## config.mk

```make
export PLATFORM = ihp-sg13g2
export DESIGN_NAME = keypad_scanner_flat
export DESIGN_NICKNAME = d
export VERILOG_FILES = /design/src/rtl/keypad_scanner_if.sv /design/src/rtl/keypad_scanner.sv /design/src/flat_wrapper.sv
export SDC_FILE = /design/constraint.sdc
export NUM_CORES = 1
export LEC_CHECK = 0
export ABC_CLOCK_PERIOD_IN_PS = 4800
export BUFFER_PORTS_ARGS = -buffer_cell sg13g2_buf_2
export CAP_MARGIN = 25
export CORE_ASPECT_RATIO = 1.4
export CORE_MARGIN = 17
export CORE_UTILIZATION = 60
export CTS_CLUSTER_SIZE = 4
export DETAILED_ROUTE_END_ITERATION = 16
export PLACE_DENSITY_LB_ADDON = 0.3
export SLEW_MARGIN = 25
export SYNTH_ARGS = -nofsm -noshare
export SYNTH_HDL_FRONTEND = slang
export SYNTH_SLANG_ARGS = --single-unit
```

## constraint.sdc

```tcl
create_clock -name clk -period 4.8 [get_ports clk]
set_input_delay 1.2 -clock clk [delete_from_list [all_inputs] [get_ports clk]]
set_output_delay 1.2 -clock clk [all_outputs]
set_load 0.01 [all_outputs]
```

## src/rtl/keypad_scanner_if.sv

```systemverilog
`default_nettype none
// ============================================================================
// Module      : keypad_scanner_if
// Description : Bundle of the 4x4 keypad matrix lines and decoded-key outputs
//               of keypad_scanner.
//   row_i       4  keypad rows, active-low, asynchronous to clk
//   col_o       4  column strobes, active-low, one-cold
//   key_code_o  4  code of the last accepted key
//   key_valid_o 1  single-cycle pulse: key_code_o is new this cycle
//   key_held_o  1  accepted key still debounced-pressed
//   Modports: slave  = scanner side (drives columns and key outputs)
//             master = board/consumer side (drives rows, reads the rest)
// Revision    : 1.0 - initial release
// ============================================================================
interface keypad_scanner_if;
  logic [3:0] row_i;
  logic [3:0] col_o;
  logic [3:0] key_code_o;
  logic       key_valid_o;
  logic       key_held_o;

  modport slave (
    input  row_i,
    output col_o,
    output key_code_o,
    output key_valid_o,
    output key_held_o
  );

  modport master (
    output row_i,
    input  col_o,
    input  key_code_o,
    input  key_valid_o,
    input  key_held_o
  );
endinterface
`default_nettype wire

```

## src/rtl/keypad_scanner.sv

```systemverilog
`default_nettype none
// ============================================================================
// Module      : keypad_scanner
// Description : Scans a 4x4 matrix keypad one column at a time, debounces over
//               whole scans and decodes a single pressed key into a 4-bit
//               code used to preset the stopwatch time.
//   clk   1  system clock (raw board clock)
//   rst   1  asynchronous active-high reset
//   kp       keypad_scanner_if.slave (rows in; columns, key_code, key_valid,
//            key_held out)
// Options     : define KEYPAD_REPEAT_EN to enable auto-repeat while a key is
//               held (REPEAT_DELAY / REPEAT_RATE, counted in full scans).
// Revision    : 1.0 - initial release
// ============================================================================
module keypad_scanner #(
  parameter int SCAN_DIV       = 50000,
  parameter int DEBOUNCE_SCANS = 4,
  parameter int REPEAT_DELAY   = 500,
  parameter int REPEAT_RATE    = 100
) (
  input wire               clk,
  input wire               rst,
  keypad_scanner_if.slave  kp
);

  localparam int DIV_W = (SCAN_DIV > 1) ? $clog2(SCAN_DIV) : 1;
  localparam int CNT_W = $clog2(DEBOUNCE_SCANS + 1);

  localparam logic [DIV_W-1:0] C_DIV_LAST = DIV_W'(SCAN_DIV - 1);
  localparam logic [CNT_W-1:0] C_DEB_LAST = CNT_W'(DEBOUNCE_SCANS - 1);
  localparam logic [CNT_W-1:0] C_CNT_ONE  = CNT_W'(1);

  // Elaboration-time sanity check of the configuration.
  if (SCAN_DIV < 4 || DEBOUNCE_SCANS < 1 || REPEAT_DELAY < 1 || REPEAT_RATE < 1) begin : g_bad_params
    $error("keypad_scanner: SCAN_DIV must be >= 4 and the scan counts >= 1");
  end

  typedef enum logic [1:0] {
    ST_IDLE     = 2'd0,
    ST_DEBOUNCE = 2'd1,
    ST_PRESSED  = 2'd2
  } state_t;

  // Matrix position (row*4+col) to key code.
  function automatic logic [3:0] key_map(input logic [3:0] idx);
    logic [3:0] code;
    case (idx)
      4'd0:  code = 4'h1;  4'd1:  code = 4'h2;  4'd2:  code = 4'h3;  4'd3:  code = 4'hA;
      4'd4:  code = 4'h4;  4'd5:  code = 4'h5;  4'd6:  code = 4'h6;  4'd7:  code = 4'hB;
      4'd8:  code = 4'h7;  4'd9:  code = 4'h8;  4'd10: code = 4'h9;  4'd11: code = 4'hC;
      4'd12: code = 4'hE;  4'd13: code = 4'h0;  4'd14: code = 4'hF;  default: code = 4'hD;
    endcase
    return code;
  endfunction

  // ---------------------------------------------------------------- scanning
  logic [DIV_W-1:0] div_q;
  logic [1:0]       col_q;
  logic [3:0]       col_out_q;
  logic [3:0]       row_meta_q;
  logic [3:0]       row_sync_q;
  logic [1:0]       low_cnt_q, low_cnt_d;   // low bits seen this scan, saturates at 2
  logic [3:0]       low_idx_q, low_idx_d;   // position of the first low bit seen

  logic             slot_end;
  logic             scan_end;
  logic [2:0]       row_lows;
  logic [1:0]       row_pos;
  logic [2:0]       total;
  logic             scan_none;
  logic             scan_single;
  logic [3:0]       scan_idx;

  assign slot_end = (div_q == C_DIV_LAST);
  assign scan_end = slot_end && (col_q == 2'd3);

  always_comb begin
    row_lows = 3'd0;
    row_pos  = 2'd0;
    for (int r = 0; r < 4; r++) begin
      if (!row_sync_q[r]) begin
        row_lows = row_lows + 3'd1;
        row_pos  = 2'(r);
      end
    end
    // Only meaningful on slot_end; at scan_end it includes the column-3 sample.
    total       = {1'b0, low_cnt_q} + row_lows;
    scan_none   = (total == 3'd0);
    scan_single = (total == 3'd1);
    scan_idx    = (low_cnt_q == 2'd1) ? low_idx_q : {row_pos, col_q};

    low_cnt_d = low_cnt_q;
    low_idx_d = low_idx_q;
    if (scan_end) begin
      low_cnt_d = 2'd0;
      low_idx_d = 4'd0;
    end else if (slot_end) begin
      low_cnt_d = (total >= 3'd2) ? 2'd2 : total[1:0];
      if (low_cnt_q == 2'd0 && row_lows == 3'd1) begin
        low_idx_d = {row_pos, col_q};
      end
    end
  end

  always_ff @(posedge clk or posedge rst) begin
    if (rst) begin
      div_q      <= '0;
      col_q      <= 2'd0;
      col_out_q  <= 4'b1110;
      row_meta_q <= 4'hF;
      row_sync_q <= 4'hF;
      low_cnt_q  <= 2'd0;
      low_idx_q  <= 4'd0;
    end else begin
      row_meta_q <= kp.row_i;
      row_sync_q <= row_meta_q;
      low_cnt_q  <= low_cnt_d;
      low_idx_q  <= low_idx_d;
      if (slot_end) begin
        div_q     <= '0;
        col_q     <= col_q + 2'd1;
        col_out_q <= {col_out_q[2:0], col_out_q[3]};
      end else begin
        div_q <= div_q + DIV_W'(1);
      end
    end
  end

  // ------------------------------------------------------- debounce / decode
  state_t           state_q;
  logic [3:0]       cand_q;
  logic [CNT_W-1:0] cnt_q;
  logic [CNT_W-1:0] rcnt_q;
  logic [3:0]       key_code_q;
  logic             key_valid_q;
  logic             key_held_q;

`ifdef KEYPAD_REPEAT_EN
  localparam int REP_MAX = (REPEAT_DELAY > REPEAT_RATE) ? REPEAT_DELAY : REPEAT_RATE;
  localparam int REP_W   = $clog2(REP_MAX + 1);
  localparam logic [REP_W-1:0] C_DLY_LAST  = REP_W'(REPEAT_DELAY - 1);
  localparam logic [REP_W-1:0] C_RATE_LAST = REP_W'(REPEAT_RATE - 1);

  logic [REP_W-1:0] rep_cnt_q;
  logic             rep_armed_q;   // first repeat already issued
`endif

  always_ff @(posedge clk or posedge rst) begin
    if (rst) begin
      state_q     <= ST_IDLE;
      cand_q      <= 4'd0;
      cnt_q       <= '0;
      rcnt_q      <= '0;
      key_code_q  <= 4'd0;
      key_valid_q <= 1'b0;
      key_held_q  <= 1'b0;
`ifdef KEYPAD_REPEAT_EN
      rep_cnt_q   <= '0;
      rep_armed_q <= 1'b0;
`endif
    end else begin
      key_valid_q <= 1'b0;
`ifdef KEYPAD_REPEAT_EN
      // Repeat timing restarts from zero on every new acceptance.
      if (state_q != ST_PRESSED) begin
        rep_cnt_q   <= '0;
        rep_armed_q <= 1'b0;
      end
`endif
      if (scan_end) begin
        case (state_q)
          ST_IDLE: begin
            if (scan_single) begin
              cand_q <= scan_idx;
              if (DEBOUNCE_SCANS <= 1) begin
                state_q     <= ST_PRESSED;
                rcnt_q      <= '0;
                key_code_q  <= key_map(scan_idx);
                key_valid_q <= 1'b1;
                key_held_q  <= 1'b1;
              end else begin
                state_q <= ST_DEBOUNCE;
                cnt_q   <= C_CNT_ONE;
              end
            end
          end
          ST_DEBOUNCE: begin
            if (scan_single && scan_idx == cand_q) begin
              if (cnt_q == C_DEB_LAST) begin
                state_q     <= ST_PRESSED;
                cnt_q       <= '0;
                rcnt_q      <= '0;
                key_code_q  <= key_map(cand_q);
                key_valid_q <= 1'b1;
                key_held_q  <= 1'b1;
              end else begin
                cnt_q <= cnt_q + C_CNT_ONE;
              end
            end else begin
              // A different key restarts from IDLE instead of being adopted.
              state_q <= ST_IDLE;
              cnt_q   <= '0;
            end
          end
          ST_PRESSED: begin
            if (scan_none) begin
              if (rcnt_q == C_DEB_LAST) begin
                state_q    <= ST_IDLE;
                rcnt_q     <= '0;
                key_held_q <= 1'b0;
              end else begin
                rcnt_q <= rcnt_q + C_CNT_ONE;
              end
            end else begin
              // Multi-key scans also count as "still held".
              rcnt_q <= '0;
`ifdef KEYPAD_REPEAT_EN
              if ((!rep_armed_q && rep_cnt_q == C_DLY_LAST) ||
                  ( rep_armed_q && rep_cnt_q == C_RATE_LAST)) begin
                key_valid_q <= 1'b1;
                rep_cnt_q   <= '0;
                rep_armed_q <= 1'b1;
              end else begin
                rep_cnt_q <= rep_cnt_q + REP_W'(1);
              end
`endif
            end
          end
          default: begin
            state_q <= ST_IDLE;
          end
        endcase
      end
    end
  end

  assign kp.col_o       = col_out_q;
  assign kp.key_code_o  = key_code_q;
  assign kp.key_valid_o = key_valid_q;
  assign kp.key_held_o  = key_held_q;

endmodule
`default_nettype wire
```

## src/flat_wrapper.sv

```systemverilog
// flat-port wrapper written by rule: the top's interface ports become plain ports
module keypad_scanner_flat 
#(
  parameter int SCAN_DIV       = 50000,
  parameter int DEBOUNCE_SCANS = 4,
  parameter int REPEAT_DELAY   = 500,
  parameter int REPEAT_RATE    = 100
)
  (clk, rst, kp_row_i, kp_col_o, kp_key_code_o, kp_key_valid_o, kp_key_held_o);
  keypad_scanner_if kp_i ();
  input wire clk;
  input wire rst;
  input wire logic [$bits(kp_i.row_i)-1:0] kp_row_i;
  output wire logic [$bits(kp_i.col_o)-1:0] kp_col_o;
  output wire logic [$bits(kp_i.key_code_o)-1:0] kp_key_code_o;
  output wire logic [$bits(kp_i.key_valid_o)-1:0] kp_key_valid_o;
  output wire logic [$bits(kp_i.key_held_o)-1:0] kp_key_held_o;
  assign kp_i.row_i = kp_row_i;
  assign kp_col_o = kp_i.col_o;
  assign kp_key_code_o = kp_i.key_code_o;
  assign kp_key_valid_o = kp_i.key_valid_o;
  assign kp_key_held_o = kp_i.key_held_o;
  keypad_scanner #(.SCAN_DIV(SCAN_DIV), .DEBOUNCE_SCANS(DEBOUNCE_SCANS), .REPEAT_DELAY(REPEAT_DELAY), .REPEAT_RATE(REPEAT_RATE)) u_core (.clk(clk), .rst(rst), .kp(kp_i));
endmodule
```

==> results of run 1 <==
[state kept, by name, summed over array words and instances (netlist names)]
name,cells
u_core.cnt_q,3
u_core.state_q,2
u_core.div_q,16
u_core.row_meta_q,4
u_core.kp.key_valid_o,1
u_core.kp.key_held_o,1
u_core.kp.col_o,4
u_core.row_sync_q,4
u_core.col_q,2
u_core.cand_q,4
u_core.rcnt_q,3
u_core.kp.key_code_o,4
u_core.low_idx_q,4
u_core.low_cnt_q,2
[cell type report]
| cell class | instances | area (um^2) | area share [%] |
|---|---|---|---|
| Inverter | 29 | 158 | 2.94 |
| Multi-Input combinational cell | 208 | 2180 | 40.7 |
| Clock inverter | 2 | 10.9 | 0.203 |
| Clock buffer | 9 | 131 | 2.43 |
| Timing Repair Buffer | 29 | 238 | 4.43 |
| Sequential cell | 54 | 2650 | 49.3 |
[synth_stat cells, types with 3 or more instances]
cell type,number,share of area (%)
nor4_1,7,1.5
and2_1,9,1.6
nor3_1,9,1.6
or4_1,3,0.85
or2_1,3,0.53
a21o_1,4,0.99
nand2_1,23,3.3
nand4_1,10,2.1
or3_1,3,0.74
nor2_1,31,4.4
nand3_1,15,2.7
inv_1,29,3.1
mux2_1,9,3.2
xnor2_1,10,2.8
mux2_2,3,1.2
a21oi_1,12,2.1
dfrbpq_1,54,52
o21ai_1,20,3.5
nor2b_1,4,0.71
xor2_1,13,3.7
a22oi_1,4,0.85
buf_2,5,0.89
[worst max-delay path, stage by stage]
cell   delay [ns]
buf_2        0.06
inv_1        0.10
buf_1        0.19
buf_1        0.23
buf_1        0.22
[power by group through the flow]
stage               Clock (W)  Combinational [W]  Sequential, W
floorplan                   0          0.0000154       0.000613
global placement            0          0.0000191       0.000613
detailed placement          0          0.0000195       0.000613
CTS                  0.000158          0.0000196       0.000605
global route         0.000173          0.0000217       0.000604
finish               0.000154          0.0000196       0.000605
[final timing paths]
| check | start | end | slack, ns | depth (start not counted) |
|---|---|---|---|---|
| setup / recovery | rst | u_core.row_sync_q[2] | 2.85 | 5 |
| hold / removal | u_core.row_meta_q[3] | u_core.row_sync_q[3] | 0.19 | 0 |
| setup reg to reg | u_core.div_q[0] | u_core.low_idx_q[0] | 2.93 | 5 |
| hold reg to reg | u_core.row_meta_q[3] | u_core.row_sync_q[3] | 0.19 | 0 |
| max in group clk | u_core.div_q[0] | u_core.low_idx_q[0] | 2.93 | 5 |
| min in group asynchronous | rst | u_core.row_meta_q[1] | 1.27 | 2 |
[logic make-up (layout without fill, tap and decap cells)]
family	count (synthesis)	after routing	synth area share (%)
buf+inv	40	69	5.74
mux	12	12	4.36
flops	54	54	51.6
simple gates	131	131	23.7
compound gates	42	42	8.07
xor+xnor	23	23	6.52
[placed cells by master, fill, tap and decap left out]
cell and instances:
a21o_1 4, a21oi_1 12, a21oi_2 1, a221oi_1 1
a22oi_1 4, and2_1 9, and3_1 2, and4_1 2
buf_1 14, buf_2 15, buf_4 9, dfrbpq_1 54
inv_1 31, mux2_1 9, mux2_2 3, nand2_1 23
nand2b_1 2, nand2b_2 1, nand3_1 15, nand3b_1 2
nand4_1 10, nor2_1 31, nor2b_1 4, nor2b_2 1
nor3_1 9, nor3_2 1, nor4_1 7, nor4_2 1
o21ai_1 20, or2_1 3, or2_2 1, or3_1 3
or4_1 3, or4_2 1, xnor2_1 10, xor2_1 13
[metrics by stage]
| step | instances | hold slack [ns] |
|---|---|---|
| finish | 331 | 0.195 |
| global route | 331 | 0.200 |
| CTS | 331 | 0.196 |
| detailed placement | 320 | 0.184 |
| global placement | 320 | 0.184 |
| floorplan | 302 | 0.184 |
[routing by layer]
layer	share of wire [%]	wire length, um
Metal5	0.085	6
Metal4	3.2	230
Metal3	37	2650
Metal2	59	4200
==> results.md, run 1 <==
- After detailed routing, the total wire length is 7.09 mm.
- Measured along the x axis, the die boundary spans 112 um.
- The hold violation count in the final report is 0.
- The H-tree depth reported by CTS is 3.
- The area of the core is between 8000 and 9000 um^2.
- The maximum fanout along the worst path is 8.
- The power density over the cells is 145 nW/um^2.
- Summing every instance area after synthesis gives 5120 um^2.
- The class of the worst hold path is reg2reg.
- The actual slew at the worst max-slew pin is between 0.4 and 0.5 ns.
- The clock network burns 19.8% of the power.
- The clock net sink count is 54.
- The routing usage on Metal2 is 18.8%.
- The run finished with clean final reports.
- Setup violations remaining at the end of the flow were counted as 0.
- The clock root buffer is buf_4.
- Once detail routing completed, the nets flagged for antenna violations numbered 0.
- The share of total power dissipated in sequential elements is 77.7%.
- The number of max-fanout violations in the final report is 0.
- For this design the top-level I/O count stands at 16.
- From synthesis to final layout, the design area changed by 4.75%.
- The number of gates given a new drive strength after cts is 0.
- The worst-case clock buffer depth is 2.
- The initial antenna violation count is 0.
- Entering global routing, the biggest net connects 9 pins.
- In the finished design, the share of the clock period the worst path needs comes to 40.5%.
- For this configuration, the core starts out at a cell density of 62.2%.
- Clock tree synthesis inserted a total of 9 buffers.
- At the placement stage, the worst setup path has a slack of 2.59 ns.
- The portion of total power attributed to combinational logic is 2.5%.
- The number of search-and-repair iterations in the first detailed-routing pass is 4.
- After detailed routing, the number of remaining DRC violations is 0.
- Of the total power, the share spent switching nets is 12.6%.
- The worst setup path is launched from an input pin.
- When the netlist entered floorplanning its net count stood at 308.
- Setup total negative slack on the finished layout was measured at 0 ns.
- Synthesis handed over a netlist of about 300 instances.
- The final design instance area without fill is 5370 um^2.
- The analysis attributes to cell leakage a power of between 200 and 250 nW.
- The number of antenna diodes in the final layout is 0.
- Routability-driven placement finished with a final weighted congestion of 0.474.
- The internal portion of the total power is 0.000681 W.
- The register bit count reported by yosys is 54.
- The DRC violation total after the first TritonRoute iteration is between 90 and 100.
- At the worst endpoint, the required time is a little under 5 ns.
- The placed instances occupy a cell area of roughly 5200 um^2.
- In this run, post-CTS hold repair placed 0 buffers.
- VDD sags by at most 1.07 mV.
- Dividing the detail-routed wire length by the instance count gives 21.4 um.
- The die is 143 um tall.
- Among all flip-flop cells after synthesis, the most frequent one is dfrbpq_1.
- The final clock skew is 0.00455 ns.
- Global routing consumed, on the Metal4 layer, 0% of the routing resources.
- The filler cells instantiated in the layout total 411.
- The first global-routing pass estimated 12.1 mm of wire.
- Setup repair after global routing left no endpoint under its margin.
- The final-report max-slew violation count is 0.
- Across the placement rows, the number of tap cells is 0.
- The post-route total power is 0.000779 W.
- The die covers 16100 um^2.
- The clock period minus worst slack is 1.95 ns.
- Data arrives at the worst endpoint at roughly 2 ns.
- Averaged over all synthesized cells, the footprint is 17.0 um^2.
- In this run, distinct cell masters in the synthesized netlist total 37.
- The remaining global-route overflow is 0.
- Timing would allow up to 0.514 GHz.
- The number of post-CTS setup repair buffers is 0.
- The via count of the first global-routing pass came to 2032.
- Detailed routing inserted a total of 2048 vias.
- The routing layer with the top usage in global route is Metal2.
- The worst setup path is of the in2async kind.
- The worst setup margin is 2.85 ns.
- Buffers placed on the I/O ports in this run total 15.
- The number of nets at the end of the flow is 337.
- The total routing resource utilization after global routing is 6.68%.
- The average via count per standard cell is slightly above 6.
- The floorplan has 28 rows.
- The critical path endpoint category is an async pin.
- The detailed placer's ending HPWL is 5.59 mm.
- TritonCTS built the clock tree.
- Headroom to the max-slew limit came out at 80.5%.
- The share of cells above drive strength 1 is roughly 10%.
- The switching power is 0.0000979 W.
- The clock-pin slew on the worst setup and hold paths is 0.04 ns.
- The count of yosys warnings during synthesis is 1.
- The max-capacitance violation count is 0.
- The portion of the post-synthesis area used by sequential elements is just over 50%.
- The later pin in the worst-skew pair is clocked with a latency of 0.22 ns.
- For this run, global-route usage on Metal3 was measured as 9.18%.
- Cells fill 65.2% of the core in the end.
Power figures use the tool's default switching activity.
==> run 2, diff against run 1 <==
- ABC_AREA: not set -> 1
- ABC_CLOCK_PERIOD_IN_PS: 4800 -> 1700
- CORE_UTILIZATION: 60 -> 54
- clock period: 4.8 -> 1.7 ns (I/O delays scaled with it)
==> results.md, run 2 <==
- Once the floorplan was initialized, standard cells occupied 56.8% of the core.
- The critical path data arrival time is 1.66 ns.
- The startpoint of the tightest hold check path is u_core.row_meta_q[2].
- The most common library cell in the layout ignoring fill and taps is nand2_1.
- After routing the design area is just over 5000 um^2.
- The maximum fanout along the worst path is 8.
- Setup violations remaining at the end of the flow were counted as 0.
- In the routed layout, each cell is associated on average with a via count of a little under 6.
- The register with the most flip-flops in the layout has 16 of them.
- 0 antenna diodes ended up in the layout.
- The switching power is 0.000304 W.
- The tap cell count is 0.
- The placed instances occupy a cell area of 5000 um^2.
- The critical path starts at u_core.div_q[8].
- For this run, the leading register cell type out of synthesis is dfrbpq_1.
- The hold violation count in the final report was 0.
- The detailed placer's ending HPWL is 5.46 mm.
- Setup repair after global routing left no endpoint under its margin.
- The worst flop-to-flop path startpoint is u_core.div_q[8].
- The most common cell in the synthesized netlist is nand2_1.
- In this run the remaining antenna-violating nets after routing total 0.
- The sum of negative setup slack is 0 ns.
- In this run, distinct cell masters in the synthesized netlist total 23.
- The initial antenna violation count is 0.
- The share of total power dissipated in sequential elements is between 70 and 80%.
- For the worst-skew pair, the clock arrives at the later sink with an insertion delay of between 0.2 and 0.25 ns.
- For this design the top-level I/O count stands at 16.
- The data required time of the critical path is 1.81 ns.
- The number of instances in the synthesized netlist is 308.
- The post-synthesis area per instance is 15.4 um^2.
- The top cell types in the final layout, fill and taps aside, are nand2_1, dfrbpq_1, inv_1.
- Summing over every cut layer, the via total after detailed routing is around 2.0k.
- The global-route track usage on Metal4 is 0.585%.
- The analysis attributes to cell leakage a power of 214 nW.
- The die area is 16400 um^2.
- The synthesized cell area is ~4700 um^2.
- Global routing consumed, over all layers together, 6.40% of the routing resources.
- The number of max-fanout violations in the final report was 0.
- Sorting the synthesized cells by area gives the leading types as dfrbpq_1, nand2_1, inv_1.
- The maximum clock rate is about 0.65 GHz.
- In this run, CTS created clock tree buffers numbering 9.
- The final clock skew is between 0.005 and 0.006 ns.
- In the routed design, unresolved DRC markers number 0.
- The proportion of total power due to net switching is between 10% and 20%.
- Sequential elements use between 50% and 60% of the synthesized area.
- The tree is rooted in a buf_4.
- The register with the most flip-flops in the final layout is u_core.div_q.
- The final-report max-slew violation count was 0.
- The post-synthesis net count is roughly 310.
- In this run the tool buffered the top-level ports with 15 buffer cells.
- The biggest area contributor in the post-synthesis netlist is dfrbpq_1.
- The routing layer with the top usage in global route is Metal2.
- The count of yosys warnings during synthesis is 1.
- The routing usage on Metal2 is 17.4%.
- The max-capacitance violation count is 0.
- The number of nets at the end of the flow is approximately 360.
- Wires add up to about 7 mm.
- The floorplan row count is 28.
- Clock-pin slew was measured on the worst setup and hold paths at around 0.050 ns.
- The clock network fraction of design power is 20.7%.
- Power spread over the standard cell area amounts to 431 nW/um^2.
- The flow ran to the end, and the final reports show no timing, DRC or antenna violations.
- The critical path endpoint category is a register.
- The H-tree depth reported by CTS is 3.
- The clock net sink count is 54.
- The number of search-and-repair iterations in the first detailed-routing pass is 4.
- The register bit count reported by yosys is 54.
- The maximum number of pins on one net before global-route repair is 9.
- In this run, the number of DRC markers left after iteration 0 of detailed routing was 120.
- At the pin with the least slew margin, the transition time is 0.265 ns.
- The via count of the first global-routing pass is approximately 2.0k.
- The portion of total power attributed to combinational logic is 2.6%.
- The worst path in the final design needs a cycle of 1.54 ns, including I/O delays and setup.
- The final critical-path share of the clock period is around nine tenths.
- The fraction of Metal3 tracks used by global routing is 8.51%.
- The class of the worst hold path is reg2reg.
- The worst setup path is launched from a register.
- After floorplanning, the core was sized to cover around 8300 um^2.
- The tightest slew margin relative to the limit is 89.4%.
- Internal power comes to ~0.0019 W.
- The remaining global-route overflow is 0.
- The worst-case clock buffer depth is 2.
- The critical path is of the reg2reg type.
- The maximum resistive drop on vdd is about 6.7 mV.
- Of the cells placed in the final design, the portion with a size suffix greater than 1 is approximately a tenth.
- The clock tree from TritonCTS is built.
- Dividing the detail-routed wire length by the instance count gives 19.9 um.
- The die height is 145 um.
- The portion of synthesized cell area occupied by the leading cell type is 55.9%.
- In the synthesized netlist, the cells that appear most often are nand2_1, dfrbpq_1, inv_1.
- At the end of routability-driven placement, the weighted congestion stood at 0.465.
- The floorplan die width is ~110 um.
- The area growth from synthesis to layout is 9.21%.
- The first global-routing pass estimated 11.7 mm of wire.
run 2: what timing repair did:
action | 4_1_cts | 5_1_grt
gates resized for setup | 0 | 2
hold buffers | 0 | 0
setup endpoints to repair | 0 | 10
setup buffers | 0 | 2
run 2: worst paths after layout:
check                                     endpoint  slack [ns]  cells after the start
setup / recovery           u_core.kp.key_code_o[2]        0.16                     10
hold / removal                u_core.row_sync_q[2]        0.20                      0
setup reg to reg           u_core.kp.key_code_o[2]        0.16                     10
hold reg to reg               u_core.row_sync_q[2]        0.20                      0
max in group asynchronous          u_core.div_q[4]        0.78                      4
min in group asynchronous     u_core.row_meta_q[0]        0.55                      2
run 2: per-stage QoR:
step | hold WS (ns) | setup slack (ns) | instances | utilization, % | power, W
after CTS | 0.197 | 0.145 | 351 | 61.7 | 0.00224
after detailed placement | 0.184 | 0.159 | 340 | 60.0 | 0.00179
final | 0.195 | 0.156 | 353 | 62.0 | 0.00223
after global placement | 0.184 | 0.226 | 340 | 60.0 | 0.00178
after global routing | 0.202 | 0.00431 | 353 | 62.0 | 0.00229
after floorplan | 0.184 | 0.121 | 308 | - | 0.00176
run 2: cell type report:
class	count	area, um^2
fill	465	3170
sequential	54	2650
multi-input combinational	203	1800
timing repair buffer	37	316
inverter	48	261
clock buffer	9	131
clock inverter	2	10.9
run 2: per-layer routing:
layer   vias to the layer above  routed length, um
Metal5                        -                  0
Metal4                        0                331
Metal3                       43               2570
Metal2                      876               4130
Metal1                     1125                  -
run 2: critical path, stage by stage (launching register included):
cell and delay [ns]:
dfrbpq_1 0.20, nand2_1 0.10, nor3_1 0.13, nor2b_1 0.13, nand3_1 0.13, nor2_1 0.13
nand2_2 0.11, inv_1 0.08, nand4_1 0.12, buf_1 0.16, o21ai_1 0.12
run 2: power by group through the flow:
stage	Sequential [W]	Clock [W]	Combinational (W)
after detailed placement	0.00173	0	0.0000551
after global placement	0.00173	0	0.0000534
after CTS	0.00171	0.000474	0.0000551
final	0.00171	0.000462	0.0000573
after floorplan	0.00173	0	0.0000317
after global routing	0.00170	0.000524	0.0000642
run 2: kinds of logic after synthesis:
group / after synthesis / synth area share, %
XOR/XNOR: 9 / 2.76
flip-flops: 54 / 55.9
buffers and inverters: 51 / 6.14
multiplexers: 2 / 0.767
AO/OA/AOI/OAI: 42 / 8.10
AND/OR/NAND/NOR: 150 / 26.3
